### config.mk
export PLATFORM = ihp-sg13g2
export DESIGN_NAME = vram_write_arbiter
export DESIGN_NICKNAME = d
export VERILOG_FILES = /design/src/rtl/vram_pkg.sv /design/src/rtl/vram_write_arbiter_rr_pick.sv /design/src/rtl/vram_write_arbiter.sv
export SDC_FILE = /design/constraint.sdc
export NUM_CORES = 1
export LEC_CHECK = 0
export BUFFER_PORTS_ARGS = -buffer_cell sg13g2_buf_1
export CORE_MARGIN = 25
export CORE_UTILIZATION = 34
export CTS_BUF_LIST = sg13g2_buf_8
export CTS_CLUSTER_SIZE = 4
export DETAILED_ROUTE_END_ITERATION = 10
export PLACE_DENSITY = 0.66
export SLEW_MARGIN = 20
export SYNTH_ARGS = -nofsm -noshare
export SYNTH_HDL_FRONTEND = slang
export SYNTH_HIERARCHICAL = 1
export SYNTH_SLANG_ARGS = --single-unit
### constraint.sdc
create_clock -name clk -period 1.1 [get_ports clk]
set_input_delay 0 -clock clk [delete_from_list [all_inputs] [get_ports clk]]
set_output_delay 0 -clock clk [all_outputs]
set_load 0.02 [all_outputs]
### src/rtl/vram_pkg.sv
// ---------------------------------------------------------------------------
// vram_pkg
// Shared constants for the framebuffer write path: framebuffer geometry,
// common colours, requester slot assignments, the arbiter state type and a
// small helper that advances a round-robin index.
// No ports (package).
// ---------------------------------------------------------------------------
package vram_pkg;

  localparam int H_LEN    = 200;
  localparam int V_LEN    = 150;
  localparam int FB_DEPTH = H_LEN * V_LEN;

  // Width of a requester index; owner/rr pointer are carried at this width.
  localparam int OWNER_W = 2;

  localparam logic [11:0] COLOR_BLACK = 12'h000;
  localparam logic [11:0] COLOR_WHITE = 12'hfff;

  localparam int REQ_INIT   = 0;
  localparam int REQ_STAMP  = 1;
  localparam int REQ_CURSOR = 2;
  localparam int REQ_RESET  = 3;

  typedef enum logic {
    IDLE  = 1'b0,
    GRANT = 1'b1
  } arb_state_e;

  // Index following idx, wrapping back to 0 after the last requester.
  function automatic logic [OWNER_W-1:0] rr_next(input logic [OWNER_W-1:0] idx,
                                                 input int nreq);
    return (int'(idx) == nreq - 1) ? '0 : idx + 1'b1;
  endfunction

endpackage

### src/rtl/vram_write_arbiter_rr_pick.sv
// ---------------------------------------------------------------------------
// rr_pick
// Combinational round-robin picker. Scans the request vector starting at
// ptr and wrapping at NREQ; reports the first requester found.
//   req   in  NREQ     request vector
//   ptr   in  OWNER_W  index to start the search from
//   win   out OWNER_W  index of the chosen requester (0 when none)
//   found out 1        at least one request present
// ---------------------------------------------------------------------------
module rr_pick
  import vram_pkg::*;
#(
  parameter int NREQ = 4
) (
  input  logic [NREQ-1:0]    req,
  input  logic [OWNER_W-1:0] ptr,
  output logic [OWNER_W-1:0] win,
  output logic               found
);

  logic [OWNER_W:0] idx;

  // The extra index bit keeps ptr+i from overflowing before the wrap.
  always_comb begin
    win   = '0;
    found = 1'b0;
    idx   = '0;
    for (int i = 0; i < NREQ; i++) begin
      idx = {1'b0, ptr} + (OWNER_W + 1)'(i);
      if (idx >= (OWNER_W + 1)'(NREQ)) begin
        idx = idx - (OWNER_W + 1)'(NREQ);
      end
      if (!found && req[idx[OWNER_W-1:0]]) begin
        found = 1'b1;
        win   = idx[OWNER_W-1:0];
      end
    end
  end

endmodule

### src/rtl/vram_write_arbiter.sv
// ---------------------------------------------------------------------------
// vram_write_arbiter
// Shares the single framebuffer write port among the drawing engines. One
// engine is granted at a time in round-robin order and keeps the grant until
// its last beat is accepted. Accepted beats appear on we/waddr/wdata one
// cycle later.
//
// Optional feature: define VRAM_ARB_BOUNDS_EN to drop beats whose address is
// at or beyond the framebuffer depth (beat still accepted, no write, err_oob
// pulses instead). Without it every accepted beat is written.
//
// Ports:
//   clk, rstn             clock; synchronous active-low reset
//   req_valid/req_last    per-requester beat valid / final beat of packet
//   req_addr/req_data     per-requester beat address / colour, packed
//   req_ready             beat accepted this cycle
//   we/waddr/wdata        framebuffer write port (registered)
//   busy                  a grant is held
//   owner                 current or most recent grantee
//   err_oob               out-of-bounds beat dropped (single-cycle pulse)
// ---------------------------------------------------------------------------
module vram_write_arbiter
  import vram_pkg::*;
#(
  parameter int NREQ  = 4,
  parameter int DW    = 15,
  parameter int CW    = 12,
  parameter int H_LEN = vram_pkg::H_LEN,
  parameter int V_LEN = vram_pkg::V_LEN
) (
  input  logic                 clk,
  input  logic                 rstn,
  input  logic [NREQ-1:0]      req_valid,
  input  logic [NREQ-1:0]      req_last,
  input  logic [NREQ*DW-1:0]   req_addr,
  input  logic [NREQ*CW-1:0]   req_data,
  output logic [NREQ-1:0]      req_ready,
  output logic                 we,
  output logic [DW-1:0]        waddr,
  output logic [CW-1:0]        wdata,
  output logic                 busy,
  output logic [OWNER_W-1:0]   owner,
  output logic                 err_oob
);

  localparam logic [DW-1:0] FB_LIMIT = DW'(H_LEN * V_LEN);

  arb_state_e          state_q, state_d;
  logic [OWNER_W-1:0]  owner_q, owner_d;
  logic [OWNER_W-1:0]  rr_ptr_q, rr_ptr_d;
  logic                we_q, we_d;
  logic [DW-1:0]       waddr_q, waddr_d;
  logic [CW-1:0]       wdata_q, wdata_d;
  logic                err_oob_q, err_oob_d;

  logic [DW-1:0]       addr_arr [NREQ];
  logic [CW-1:0]       data_arr [NREQ];
  logic [OWNER_W-1:0]  pick_win;
  logic                pick_found;
  logic [DW-1:0]       sel_addr;
  logic [CW-1:0]       sel_data;
  logic                sel_valid;
  logic                sel_last;
  logic                oob;

  for (genvar k = 0; k < NREQ; k++) begin : g_unpack
    assign addr_arr[k] = req_addr[k*DW +: DW];
    assign data_arr[k] = req_data[k*CW +: CW];
  end

  rr_pick #(.NREQ(NREQ)) u_rr_pick (
    .req   (req_valid),
    .ptr   (rr_ptr_q),
    .win   (pick_win),
    .found (pick_found)
  );

  assign sel_addr  = addr_arr[owner_q];
  assign sel_data  = data_arr[owner_q];
  assign sel_valid = req_valid[owner_q];
  assign sel_last  = req_last[owner_q];
  assign oob       = (sel_addr >= FB_LIMIT);

`ifdef VRAM_ARB_BOUNDS_EN
`else
  logic unused_oob;
  assign unused_oob = oob;
`endif

  // Arbitration in IDLE costs one cycle; in GRANT only the owner sees ready,
  // and the owner dropping valid simply stalls the packet with no write.
  always_comb begin
    state_d   = state_q;
    owner_d   = owner_q;
    rr_ptr_d  = rr_ptr_q;
    we_d      = 1'b0;
    waddr_d   = waddr_q;
    wdata_d   = wdata_q;
    err_oob_d = 1'b0;
    req_ready = '0;
    case (state_q)
      IDLE: begin
        if (pick_found) begin
          owner_d = pick_win;
          state_d = GRANT;
        end
      end
      GRANT: begin
        req_ready[owner_q] = sel_valid;
        if (sel_valid) begin
          waddr_d = sel_addr;
          wdata_d = sel_data;
`ifdef VRAM_ARB_BOUNDS_EN
          we_d      = !oob;
          err_oob_d = oob;
`else
          we_d      = 1'b1;
`endif
          if (sel_last) begin
            rr_ptr_d = rr_next(owner_q, NREQ);
            state_d  = IDLE;
          end
        end
      end
      default: state_d = IDLE;
    endcase
  end

  always_ff @(posedge clk) begin
    if (!rstn) begin
      state_q   <= IDLE;
      owner_q   <= '0;
      rr_ptr_q  <= '0;
      we_q      <= 1'b0;
      waddr_q   <= '0;
      wdata_q   <= '0;
      err_oob_q <= 1'b0;
    end else begin
      state_q   <= state_d;
      owner_q   <= owner_d;
      rr_ptr_q  <= rr_ptr_d;
      we_q      <= we_d;
      waddr_q   <= waddr_d;
      wdata_q   <= wdata_d;
      err_oob_q <= err_oob_d;
    end
  end

  assign we      = we_q;
  assign waddr   = waddr_q;
  assign wdata   = wdata_q;
  assign busy    = (state_q == GRANT);
  assign owner   = owner_q;
  assign err_oob = err_oob_q;

endmodule

Yosys cells after proc, flatten, opt, wreduce, memory -nomap -nowiden
Cells that the tools add are included.
{"block": "word_totals", "n_memories": 0, "ram_bits": 0, "reg_bits": 33, "elab_cells": 79, "latchBits": 0, "out_inout_bits": 36, "in_bits": 118, "romBits": 0}
{"block": "op_classes", "div_mod_pow": 0, "eq_ne": 1, "addsub": 8, "reduce_logical": 11, "magnitude_cmp": 11, "muxes": 39, "shift": 0, "n_bitwise": 3, "mul": 0}
{"operator": "15-bit binary-select mux with 2-bit select", "count": 1}
{"operator": "15-bit 2-to-1 mux", "count": 2}
{"operator": "12-bit binary-select mux with 2-bit select", "count": 1}
{"operator": "12-bit 2-to-1 mux", "count": 2}
{"operator": "2-bit 2-to-1 mux", "count": 9}
{"operator": "2-bit by 3-bit less-than comparator with 1-bit output (second input constant)", "count": 5}
{"operator": "1-bit 2-to-1 mux", "count": 15}
{"operator": "1-bit binary-select mux with 2-bit select", "count": 6}
{"operator": "3-bit >= comparator (second input constant)", "count": 4}
{"operator": "2-bit by 1-bit subtractor with 2-bit output (second input constant)", "count": 4}
{"operator": "2-bit by 2-bit adder with 3-bit output (second input constant)", "count": 2}
{"operator": "2-bit AND reduction", "count": 3}
{"operator": "4-bit AND", "count": 1}
{"operator": "1-bit logical AND", "count": 4}
{"operator": "4-bit 2-to-1 mux", "count": 1}
{"operator": "2-bit by 1-bit adder with 3-bit output (second input constant)", "count": 1}
{"operator": "2-bit by 3-bit >= comparator with 1-bit output (second input constant)", "count": 1}
{"operator": "1-bit zero test", "count": 3}
{"operator": "2-bit inverter with 3-bit output", "count": 1}
{"operator": "3-bit AND reduction", "count": 1}
{"operator": "2-bit by 1-bit adder with 2-bit output (second input constant)", "count": 1}
{"operator": "1-bit demux with 2-bit select", "count": 1}
{"operator": "2-bit by 1-bit == test with 1-bit output (second input constant)", "count": 1}
{"operator": "2-bit by 1-bit >= comparator with 1-bit output (second input constant)", "count": 1}
{"operator": "other kinds (2)", "count": 2}

Logic depth before layout (Yosys ltp)
Gate-level depths: netlist of the first run.
{"block": "depth", "depth_word": 16, "mapped_depth": 7, "mapped_depth_nobuf": 6}

Hierarchy
Netlist of the first run, hierarchy kept.
{"module": "vram_write_arbiter", "area_per_inst_um2": 3973.5, "seq_area_each_um2": 1616.6, "cells_each": 164, "instances": 1}
{"module": "rr_pick", "area_per_inst_um2": 136.1, "seq_area_each_um2": 0.0, "cells_each": 14, "instances": 1}

Worst setup path after synthesis of the first run
Ideal clock, no wire load.
{"block": "synth_timing", "path_type": "reg-to-reg", "startpoint": "reg owner_q[1], in the netlist owner[1]", "endpoint": "reg waddr_q[14], in the netlist waddr[14]", "path_buffers": 3, "setup_ns": 0.117, "synth_period_minus_slack_ns": 1.162, "path_stages_with_launch": 8, "slack_ns": -0.062, "t_required_ns": 0.983, "arrival_time_ns": 1.045, "cell_sequence": "dfrbpq_1 > buf_8 > mux2_1 > a22oi_1 > buf_8 > buf_16 > mux2_1 > and2_1"}
{"block": "synth_via", "elab_chain_len": 4, "word_cells_on_any_way": 7}
{"item": "from (decl)", "line": "vram_write_arbiter.sv:49", "source": "logic [OWNER_W-1:0] owner_q, owner_d;"}
{"item": "from (signal assigned)", "line": "vram_write_arbiter.sv:140", "source": "owner_q <= owner_d;"}
{"item": "2-bit inverter with 3-bit output (not written as such)", "line": "vram_write_arbiter.sv:78", "source": "assign sel_addr = addr_arr[owner_q];"}
{"item": "15-bit binary-select mux with 2-bit select", "line": "vram_write_arbiter.sv:78"}
{"item": "15-bit 2-to-1 mux (not written as such) (2 in a row)", "line": "vram_write_arbiter.sv:78"}
{"item": "to (signal assigned)", "line": "vram_write_arbiter.sv:143", "source": "waddr_q <= waddr_d;"}
{"item": "to (decl)", "line": "vram_write_arbiter.sv:52", "source": "logic [DW-1:0] waddr_q, waddr_d;"}
Parallel ways exist; a longest one is shown, timed or not. The select of a mux whose other input is x is not followed.
A chain may end at the register's enable or synchronous reset.

Worst setup path in the final report of the first run
{"block": "layout_timing", "startpoint": "reg owner_q[1], in the netlist owner[1]", "endpoint": "reg waddr_q[1], in the netlist waddr[1]"}
The elaborated chain is that of the path after synthesis.

==> results of run 1 <==
==> critical path, cell delays in order, from the launching register on <==
cell	delay, ns
dfrbpq_2	0.20
mux2_1	0.18
a22oi_1	0.15
buf_4	0.17
buf_8	0.08
mux2_1	0.15
and2_1	0.08
==> cell usage after synthesis, types with 2 or more instances <==
library cell  instances
dfrbpq_1             33
buf_16                2
nand2_1               2
buf_8                 2
a21oi_1               5
nor2_1                3
inv_1                 4
o21ai_1               4
nor2b_1               4
and2_1               35
mux2_1               34
mux4_1               27
buf_1                 8
and3_1                2
buf_2                 4
nand2b_1              2
==> cell type report <==
cell class,count,area share [%]
multi-input combinational,123,37.49
sequential,33,27.28
timing repair buffer,186,26.48
tie,34,4.159
clock buffer,9,3.578
clock inverter,7,0.6422
inverter,4,0.3670
==> stage by stage <==
step	total power [uW]	instances	hold WS, ns	worst slack [ns]	TNS (ns)
6_report	3462	396	0.1090	-0.02821	-0.2376
5_1_grt	3620	396	0.1216	-0.09531	-1.504
4_1_cts	3486	395	0.1016	-0.03199	-0.3111
3_5_place_dp	2478	377	0.2679	-0.01473	-0.04147
3_3_place_gp	2462	377	0.2680	0.004366	0
2_1_floorplan	2248	210	0.1056	-0.01398	-0.2598
==> cell families after synthesis <==
family,synth area share (%)
buf+inv,6.181
simple gates,11.13
flops,39.34
compound gates,2.604
xor+xnor,0.3532
other cells,0.3532
mux,40.04
==> layout by cell type, fill, tap and decap left out <==
| cell | netlist | layout |
|---|---|---|
| mux2_1 | 34 | 34 |
| a221oi_1 | 1 | 1 |
| inv_1 | 4 | 11 |
| mux4_1 | 27 | 27 |
| nor2_1 | 3 | 3 |
| nand2b_1 | 2 | 2 |
| buf_2 | 4 | 5 |
| dfrbpq_2 | 0 | 1 |
| nand2_1 | 2 | 2 |
| tielo | 1 | 1 |
| or4_1 | 1 | 1 |
| and3_1 | 2 | 2 |
| nor2b_1 | 4 | 4 |
| xor2_1 | 1 | 1 |
| o21ai_1 | 4 | 4 |
| buf_8 | 2 | 16 |
| buf_4 | 0 | 3 |
| a21oi_1 | 5 | 5 |
| and2_1 | 35 | 35 |
| nand3_1 | 1 | 1 |
| buf_1 | 8 | 169 |
| a22oi_1 | 1 | 1 |
| tiehi | 1 | 33 |
| buf_16 | 2 | 2 |
| dfrbpq_1 | 33 | 32 |
==> per-layer routing <==
metal	up-vias	track usage, %	share of wire, %
Metal4	0	0	0.93
Metal1	1112	-	-
Metal3	16	9.831	45
Metal2	792	15.22	54
Metal5	-	0	0
==> sequential cells by signal, indices dropped and copies added, names as in the netlist <==
| signal | cells |
|---|---|
| owner | 2 |
| wdata | 12 |
| busy | 1 |
| rr_ptr_q | 2 |
| we | 1 |
| waddr | 15 |
==> worst min-delay path by stage <==
stage,start,endpoint,slack (ns),cells after the start
floorplan,req_valid[0],req_ready[0],0.11,1
detailed placement,we,we,0.27,1
global placement,we,we,0.27,1
global route,rstn,busy,0.12,3
CTS,rstn,busy,0.10,3
finish,rstn,busy,0.11,3
==> power groups by stage <==
stage          sequential (uW)  combinational [uW]  clock, uW
3_3_place_gp              1780                 684          0
6_report                  1770                 720        975
3_5_place_dp              1780                 697          0
5_1_grt                   1770                 784       1060
4_1_cts                   1770                 722        996
2_1_floorplan             1820                 427          0
==> repair_timing <==
action | in CTS | in global routing
setup buffers | 2 | 1
resized for setup | 3 | 1
endpoints found under the hold margin | 0 | 0
hold buffers | 0 | 0
pin swaps | 1 | 1
endpoints found under the setup margin | 17 | 26
==> impl_metrics.env, run 1 <==
export IMPL_min_period_over_period_pct=102.6
export IMPL_grt_pass1_vias=2220
export IMPL_netlist_cell_type_count=23
export IMPL_drc=0
export IMPL_grt_max_degree=9
export IMPL_relSlewSlack_pct=93.45
export IMPL_die_h_um=159.9
export IMPL_antenna_left=0
export IMPL_critical_path_arrival_ns=1.18
export IMPL_synthCells=178
export IMPL_setup_viol=12
export IMPL_slew_violations=0
export IMPL_pwr_share_comb_pct=20.8
export IMPL_placed_area_um2=5596
export IMPL_tightest_slew_ns=0.1641
export IMPL_final_seq_area_um2=1618
export IMPL_layout_drive_gt1_share_pct=6.818
export IMPL_path_max_fanout=4
export IMPL_reg2regPathDepth=6
export IMPL_h_tree_depth=3
export IMPL_max_freq_mhz=886.4
export IMPL_clock_latency_ns=0.17
export IMPL_io_buffers=152
export IMPL_yosys_warnings=4
export IMPL_dieArea_um2=25580
export IMPL_wirelength_um=11560
export IMPL_fin_crit_ns=1.128
export IMPL_drtIter0Drc=114
export IMPL_ys_ff_latch=33
export IMPL_max_cap_violations=0
export IMPL_rsz0062_at_grt="true"
export IMPL_antenna_cells=0
export IMPL_end_kind="flip-flop"
export IMPL_io_pins=154
export IMPL_n_fill_cell=666
export IMPL_p_clk_share_pct=28.2
export IMPL_rr_startpoint="owner[1]"
export IMPL_clkSinkCount=33
export IMPL_vias_per_cell=4.848
export IMPL_clockBufferDepth=2
export IMPL_hpwlAfterDp_um=10180
export IMPL_reg2reg_to="waddr[1]"
export IMPL_pwr_share_seq_pct=51.0
export IMPL_gr_total_overflow=0
export IMPL_hold_viol_final=0
export IMPL_reg2reg_slack_ns=-0.03
export IMPL_rows=28
export IMPL_crit_path_end="waddr[1]"
export IMPL_cts_tree="built"
export IMPL_core_um2=11580
export IMPL_gp_congestion=0.5919
export IMPL_synth_top_area_share_pct=39.34
export IMPL_wl_metal3_um=5249
export IMPL_fp_dieW_um=159.9
export IMPL_final_area_um2=5933
export IMPL_worst_ep_required_time_ns=1.16
export IMPL_p_sw_uw=675.4
export IMPL_synthesis_area_um2=4110
export IMPL_cellPowerDensity_nw_per_um2=583.6
export IMPL_tap_cells=0
export IMPL_start_util_pct=35.48
export IMPL_synthFlopType="dfrbpq_1"
export IMPL_p_leak_uw=0.3881
export IMPL_grtUsageTotal_pct=6.116
export IMPL_wl_per_cell_um=29.18
export IMPL_area_growth_pct=44.37
export IMPL_status="finished with violations"
export IMPL_synth_area_leader_cell="dfrbpq_1"
export IMPL_switching_share_pct=19.51
export IMPL_cts_clk_slew_worst_paths_ns=0.03
export IMPL_critPathKind="reg2reg"
export IMPL_layout_nets=509
export IMPL_wl_metal2_um=6198
export IMPL_cts_buffers=9
export IMPL_hold_class="in2reg"
export IMPL_grt_antenna_before_repair=0
export IMPL_finalWorstSetupSlack_ns=-0.02821
export IMPL_drtPass1Iterations=4
export IMPL_synth_area_leaders="dfrbpq_1, mux4_1, mux2_1, and2_1, buf_16"
export IMPL_drv_fanout=0
export IMPL_avgSynthCellArea_um2=23.09
export IMPL_clockRootBuffer="buf_8"
export IMPL_metal4_length_um=108
export IMPL_critPathLaunch="owner[1]"
export IMPL_p_int_uw=2787
export IMPL_vias=1920
export IMPL_ir_drop_mv=4.889
export IMPL_clock_skew_ns=0.002970
export IMPL_violations="negative setup slack"
export IMPL_synth_seq_area_share_pct=39.34
export IMPL_crit_path_start_kind="flip-flop"
export IMPL_finalCoreUtilization_pct=51.22
export IMPL_multi_input_comb_area_um2=2224
export IMPL_grt_pass1_wl_um=16880
Note: power is estimated with default switching activity, not from simulation.
==> run 2: changes to the inputs <==
SETUP_SLACK_MARGIN = 0.2   (was default)
==> impl_metrics.env, run 2 (synthesized netlist as in run 1, its figures left out) <==
export IMPL_hpwlAfterDp_um=10180
export IMPL_end_kind="flip-flop"
export IMPL_final_area_um2=6238
export IMPL_worst_path_max_delay_cell="dfrbpq_2"
export IMPL_clockBufferDepth=2
export IMPL_drtPass1Iterations=4
export IMPL_antenna_cells=0
export IMPL_power_total_uw=3531
export IMPL_layout_nets=522
export IMPL_tightest_slew_ns=0.1992
export IMPL_slew_violations=0
export IMPL_hold_class="in2reg"
export IMPL_ir_drop_mv=5.903
export IMPL_top_usage_layer="Metal2"
export IMPL_p_leak_uw=0.3783
export IMPL_drc=0
export IMPL_gr_total_overflow=0
export IMPL_cellPowerDensity_nw_per_um2=566.1
export IMPL_clock_latency_ns=0.17
export IMPL_gp_congestion=0.5744
export IMPL_fp_dieW_um=159.9
export IMPL_min_period_over_period_pct=101.7
export IMPL_io_pins=154
export IMPL_grt_max_degree=9
export IMPL_cts_hold_buf=0
export IMPL_cp_slowest_stage_delay_ns=0.20
export IMPL_fin_crit_ns=1.119
export IMPL_grt_antenna_before_repair=0
export IMPL_crit_path_cell_trace="buf_2, buf_8, buf_16, mux2_1, nand3_1, o21ai_1, mux2_1"
export IMPL_io_buffers=152
export IMPL_clockRootBuffer="buf_8"
export IMPL_hold_viol_final=0
export IMPL_antenna_left=0
export IMPL_critical_path_arrival_ns=1.18
export IMPL_grt_pass1_wl_um=16640
export IMPL_grt_pass1_vias=2183
export IMPL_placed_area_um2=5572
export IMPL_final_common_cell="buf_1"
export IMPL_rows=28
export IMPL_grtUsageTotal_pct=6.131
export IMPL_status="finished with violations"
export IMPL_setup_viol=2
export IMPL_dp_cells=380
export IMPL_vias=2041
export IMPL_critPathKind="reg2reg"
export IMPL_dieArea_um2=25580
export IMPL_rsz0062_at_grt="true"
export IMPL_start_util_pct=35.48
export IMPL_layout_drive_gt1_share_pct=11.00
export IMPL_core_um2=11580
export IMPL_cpMostUsedCell="mux2_1"
export IMPL_die_h_um=159.9
export IMPL_wl_per_cell_um=28.91
export IMPL_clkSinkCount=33
export IMPL_h_tree_depth=3
export IMPL_vias_per_cell=4.990
export IMPL_grtUsagemetal3_pct=9.344
export IMPL_worst_ep_required_time_ns=1.16
export IMPL_max_freq_mhz=893.8
export IMPL_clock_skew_ns=0.004680
export IMPL_path_max_fanout=6
export IMPL_finalWorstSetupSlack_ns=-0.01877
export IMPL_grt_use_metal2_pct=15.91
export IMPL_drtIter0Drc=123
export IMPL_path_delay_family="multiplexers"
export IMPL_wirelength_um=11830
export IMPL_cts_tree="built"
export IMPL_crit_path_start_kind="flip-flop"
export IMPL_relSlewSlack_pct=92.05
export IMPL_drv_fanout=0
export IMPL_final_cell_mix="buf_1, and2_1, mux2_1"
export IMPL_n_fill_cell=641
export IMPL_grt_use_metal4_pct=0
export IMPL_violations="negative setup slack"
export IMPL_max_cap_violations=0
export IMPL_cts_buffers=9
export IMPL_tap_cells=0
export IMPL_area_growth_pct=51.79
export IMPL_largest_reg_flops=15
export IMPL_dp_slack_ns=-0.06718
export IMPL_crit_buf_inv=3
export IMPL_cts_clk_slew_worst_paths_ns=0.03
export IMPL_final_seq_area_um2=1620
export IMPL_multi_input_comb_area_um2=2241
export IMPL_finalNonFillerCells=409
==> run 2: cell types whose count changed in the layout (fill, tap and decap cells not counted), moves of 2 or more <==
cell and change:
buf_16 +2, buf_2 +6, buf_8 +7, buf_4 -3, nor2_1 -2, nor2_2 +2
==> run 2: worst paths after layout <==
check	endpoint	cells past startpoint	slack [ns]	startpoint
min	waddr[5]	2	0.10	rstn
max	rr_ptr_q[0]	7	-0.02	owner[1]
max reg2reg	rr_ptr_q[0]	7	-0.02	owner[1]
min reg2reg	waddr[11]	2	0.38	waddr[11]
==> run 2: final cells by class <==
type,instances,share of cell area (%)
clock buffer,9,3.403
clock inverter,7,0.6108
inverter,4,0.5526
multi-input combinational,123,35.92
sequential,33,25.97
tie,34,3.956
timing repair buffer,199,29.58
==> run 2: timing repair <==
action,4_1_cts,5_1_grt
setup buffers,7,6
endpoints found under the setup margin,35,37
pin swaps,5,6
resized for setup,19,17
==> run 2: metal layers <==
| layer | vias up | wire, um |
|---|---|---|
| Metal2 | 868 | 6448 |
| Metal3 | 39 | 5051 |
| Metal1 | 1134 | - |
| Metal5 | - | 0 |
| Metal4 | 0 | 325 |
==> run 2: metrics by stage <==
stage                     hold slack, ns  util [%]  setup TNS [ns]
final                             0.1014     53.85        -0.03343
after global routing              0.1143     53.85          -1.101
after CTS                         0.1028     52.33         -0.2719
after detailed placement          0.2660     48.10         -0.6917
after global placement            0.2655     48.10         -0.6259
after floorplan                   0.1056         -         -0.2598
==> run 2: power breakdown <==
part,switching (uW),internal [uW]
combinational,302,475
clock,370,619
sequential,27.7,1740
total,699,2830
==> run 3: changes to the inputs <==
CORE_UTILIZATION = 35   (was 34)
HOLD_SLACK_MARGIN = 0.08   (was default)
PLACE_DENSITY = 0.68   (was 0.66)
==> impl_metrics.env, run 3 (synthesized netlist as in run 1, its figures left out) <==
export IMPL_cellPowerDensity_nw_per_um2=572.1
export IMPL_h_tree_depth=3
export IMPL_critical_path_arrival_ns=1.17
export IMPL_drtPass1Iterations=4
export IMPL_status="finished with violations"
export IMPL_start_util_pct=36.11
export IMPL_finalNonFillerCells=406
export IMPL_cp_slowest_stage_delay_ns=0.20
export IMPL_critPathKind="reg2reg"
export IMPL_worst_ep_required_time_ns=1.16
export IMPL_cts_tree="built"
export IMPL_io_pins=154
export IMPL_cts_buffers=9
export IMPL_antenna_left=0
export IMPL_clkSinkCount=33
export IMPL_grt_pass1_wl_um=16650
export IMPL_tightest_slew_ns=0.1673
export IMPL_antenna_cells=0
export IMPL_clockBufferDepth=2
export IMPL_wirelength_um=11710
export IMPL_grtUsagemetal3_pct=9.697
export IMPL_layout_drive_gt1_share_pct=10.10
export IMPL_p_leak_uw=0.3689
export IMPL_tap_cells=0
export IMPL_grt_pass1_vias=2230
export IMPL_max_cap_violations=0
export IMPL_cts_clk_slew_worst_paths_ns=0.03
export IMPL_end_kind="flip-flop"
export IMPL_drv_fanout=0
export IMPL_finalWorstSetupSlack_ns=-0.01605
export IMPL_violations="negative setup slack"
export IMPL_top_usage_layer="Metal2"
export IMPL_path_delay_family="multiplexers"
export IMPL_dieArea_um2=25080
export IMPL_fin_crit_ns=1.116
export IMPL_crit_path_cell_trace="mux2_1, a22oi_1, buf_4, buf_8, mux2_1, and2_1"
export IMPL_crit_buf_inv=2
export IMPL_grtUsageTotal_pct=6.339
export IMPL_rsz0062_at_grt="true"
export IMPL_rows=28
export IMPL_vias=1973
export IMPL_setup_viol=13
export IMPL_wl_per_cell_um=28.85
export IMPL_layout_nets=519
export IMPL_fp_dieW_um=158.4
export IMPL_io_buffers=152
export IMPL_grt_use_metal4_pct=0
export IMPL_min_period_over_period_pct=101.5
export IMPL_drc=0
export IMPL_gp_congestion=0.5895
export IMPL_core_um2=11380
export IMPL_grt_max_degree=9
export IMPL_worst_path_max_delay_cell="dfrbpq_2"
export IMPL_area_growth_pct=49.05
export IMPL_grt_use_metal2_pct=16.44
export IMPL_largest_reg_flops=15
export IMPL_hpwlAfterDp_um=10070
export IMPL_die_h_um=158.4
export IMPL_slew_violations=0
export IMPL_crit_path_start_kind="flip-flop"
export IMPL_relSlewSlack_pct=93.33
export IMPL_drtIter0Drc=98
export IMPL_dp_cells=380
export IMPL_clock_skew_ns=0.002850
export IMPL_clockRootBuffer="buf_8"
export IMPL_dp_slack_ns=-0.006227
export IMPL_grt_antenna_before_repair=0
export IMPL_ir_drop_mv=9.824
export IMPL_vias_per_cell=4.860
export IMPL_max_freq_mhz=896.0
export IMPL_cpMostUsedCell="mux2_1"
export IMPL_path_max_fanout=8
export IMPL_gr_total_overflow=0
export IMPL_final_common_cell="buf_1"
export IMPL_final_cell_mix="buf_1, and2_1, mux2_1"
export IMPL_clock_latency_ns=0.17
export IMPL_hold_viol_final=0
export IMPL_hold_class="in2reg"
## run 3: changes by cell type in the layout (fill, tap and decap cells not counted), sizes merged
cell / previous run / this run
buf: 208 / 204
dlygate4sd3: 0 / 1
## run 3: report_power, final
group / switching, uW / internal (uW)
Clock: 359 / 619
Sequential: 28.3 / 1740
Combinational: 299 / 460
Total: 687 / 2820
## run 3: worst min-delay path, stage by stage
cell	delay [ns]
buf_1	0.08
buf_1	0.14
and2_1	0.09
## run 3: final cells by class
type	instances	area, um^2
multi-input cells	123	2235
repair buffers	196	1751
inverters	4	21.77
tie cells	34	246.8
flip-flops and latches	33	1620
clock inverters	7	38.10
clock buffers	9	212.3
fillers	635	5255
## run 3: layer usage
layer	part of all wire, %	wire length, um
Metal2	56	6591
Metal3	43	4982
Metal4	1.2	141
Metal5	0	0
## run 3: what timing repair did
item | 4_1_cts | 5_1_grt
hold endpoints to repair | 2 | 0
pin swaps | 3 | 2
setup buffers | 8 | 1
gates cloned | 0 | 0
gates resized for setup | 11 | 19
hold buffers | 1 | 0
endpoints found under the setup margin | 31 | 36
## run 3: metrics by stage
stage                     hold slack [ns]  util (%)   TNS, ns  instance area (um^2)  power, uW
after CTS                          0.1841     52.54  -0.07946                  5978       3498
after floorplan                    0.1056         -   -0.2598                  4349       2249
after detailed placement           0.2035     48.96  -0.01083                  5572       2469
final                              0.1778     53.83  -0.09661                  6125       3504
after global routing               0.2039     53.83    -1.450                  6125       3660
after global placement             0.1908     48.96         0                  5572       2452
## run 3: worst paths after layout
check             startpoint        to  slack, ns  depth (start not counted)
hold / removal          rstn  waddr[2]       0.18                          3
setup / recovery    owner[1]  waddr[0]      -0.02                          6
setup reg to reg    owner[1]  waddr[0]      -0.02                          6
hold reg to reg     wdata[9]  wdata[9]       0.38                          2
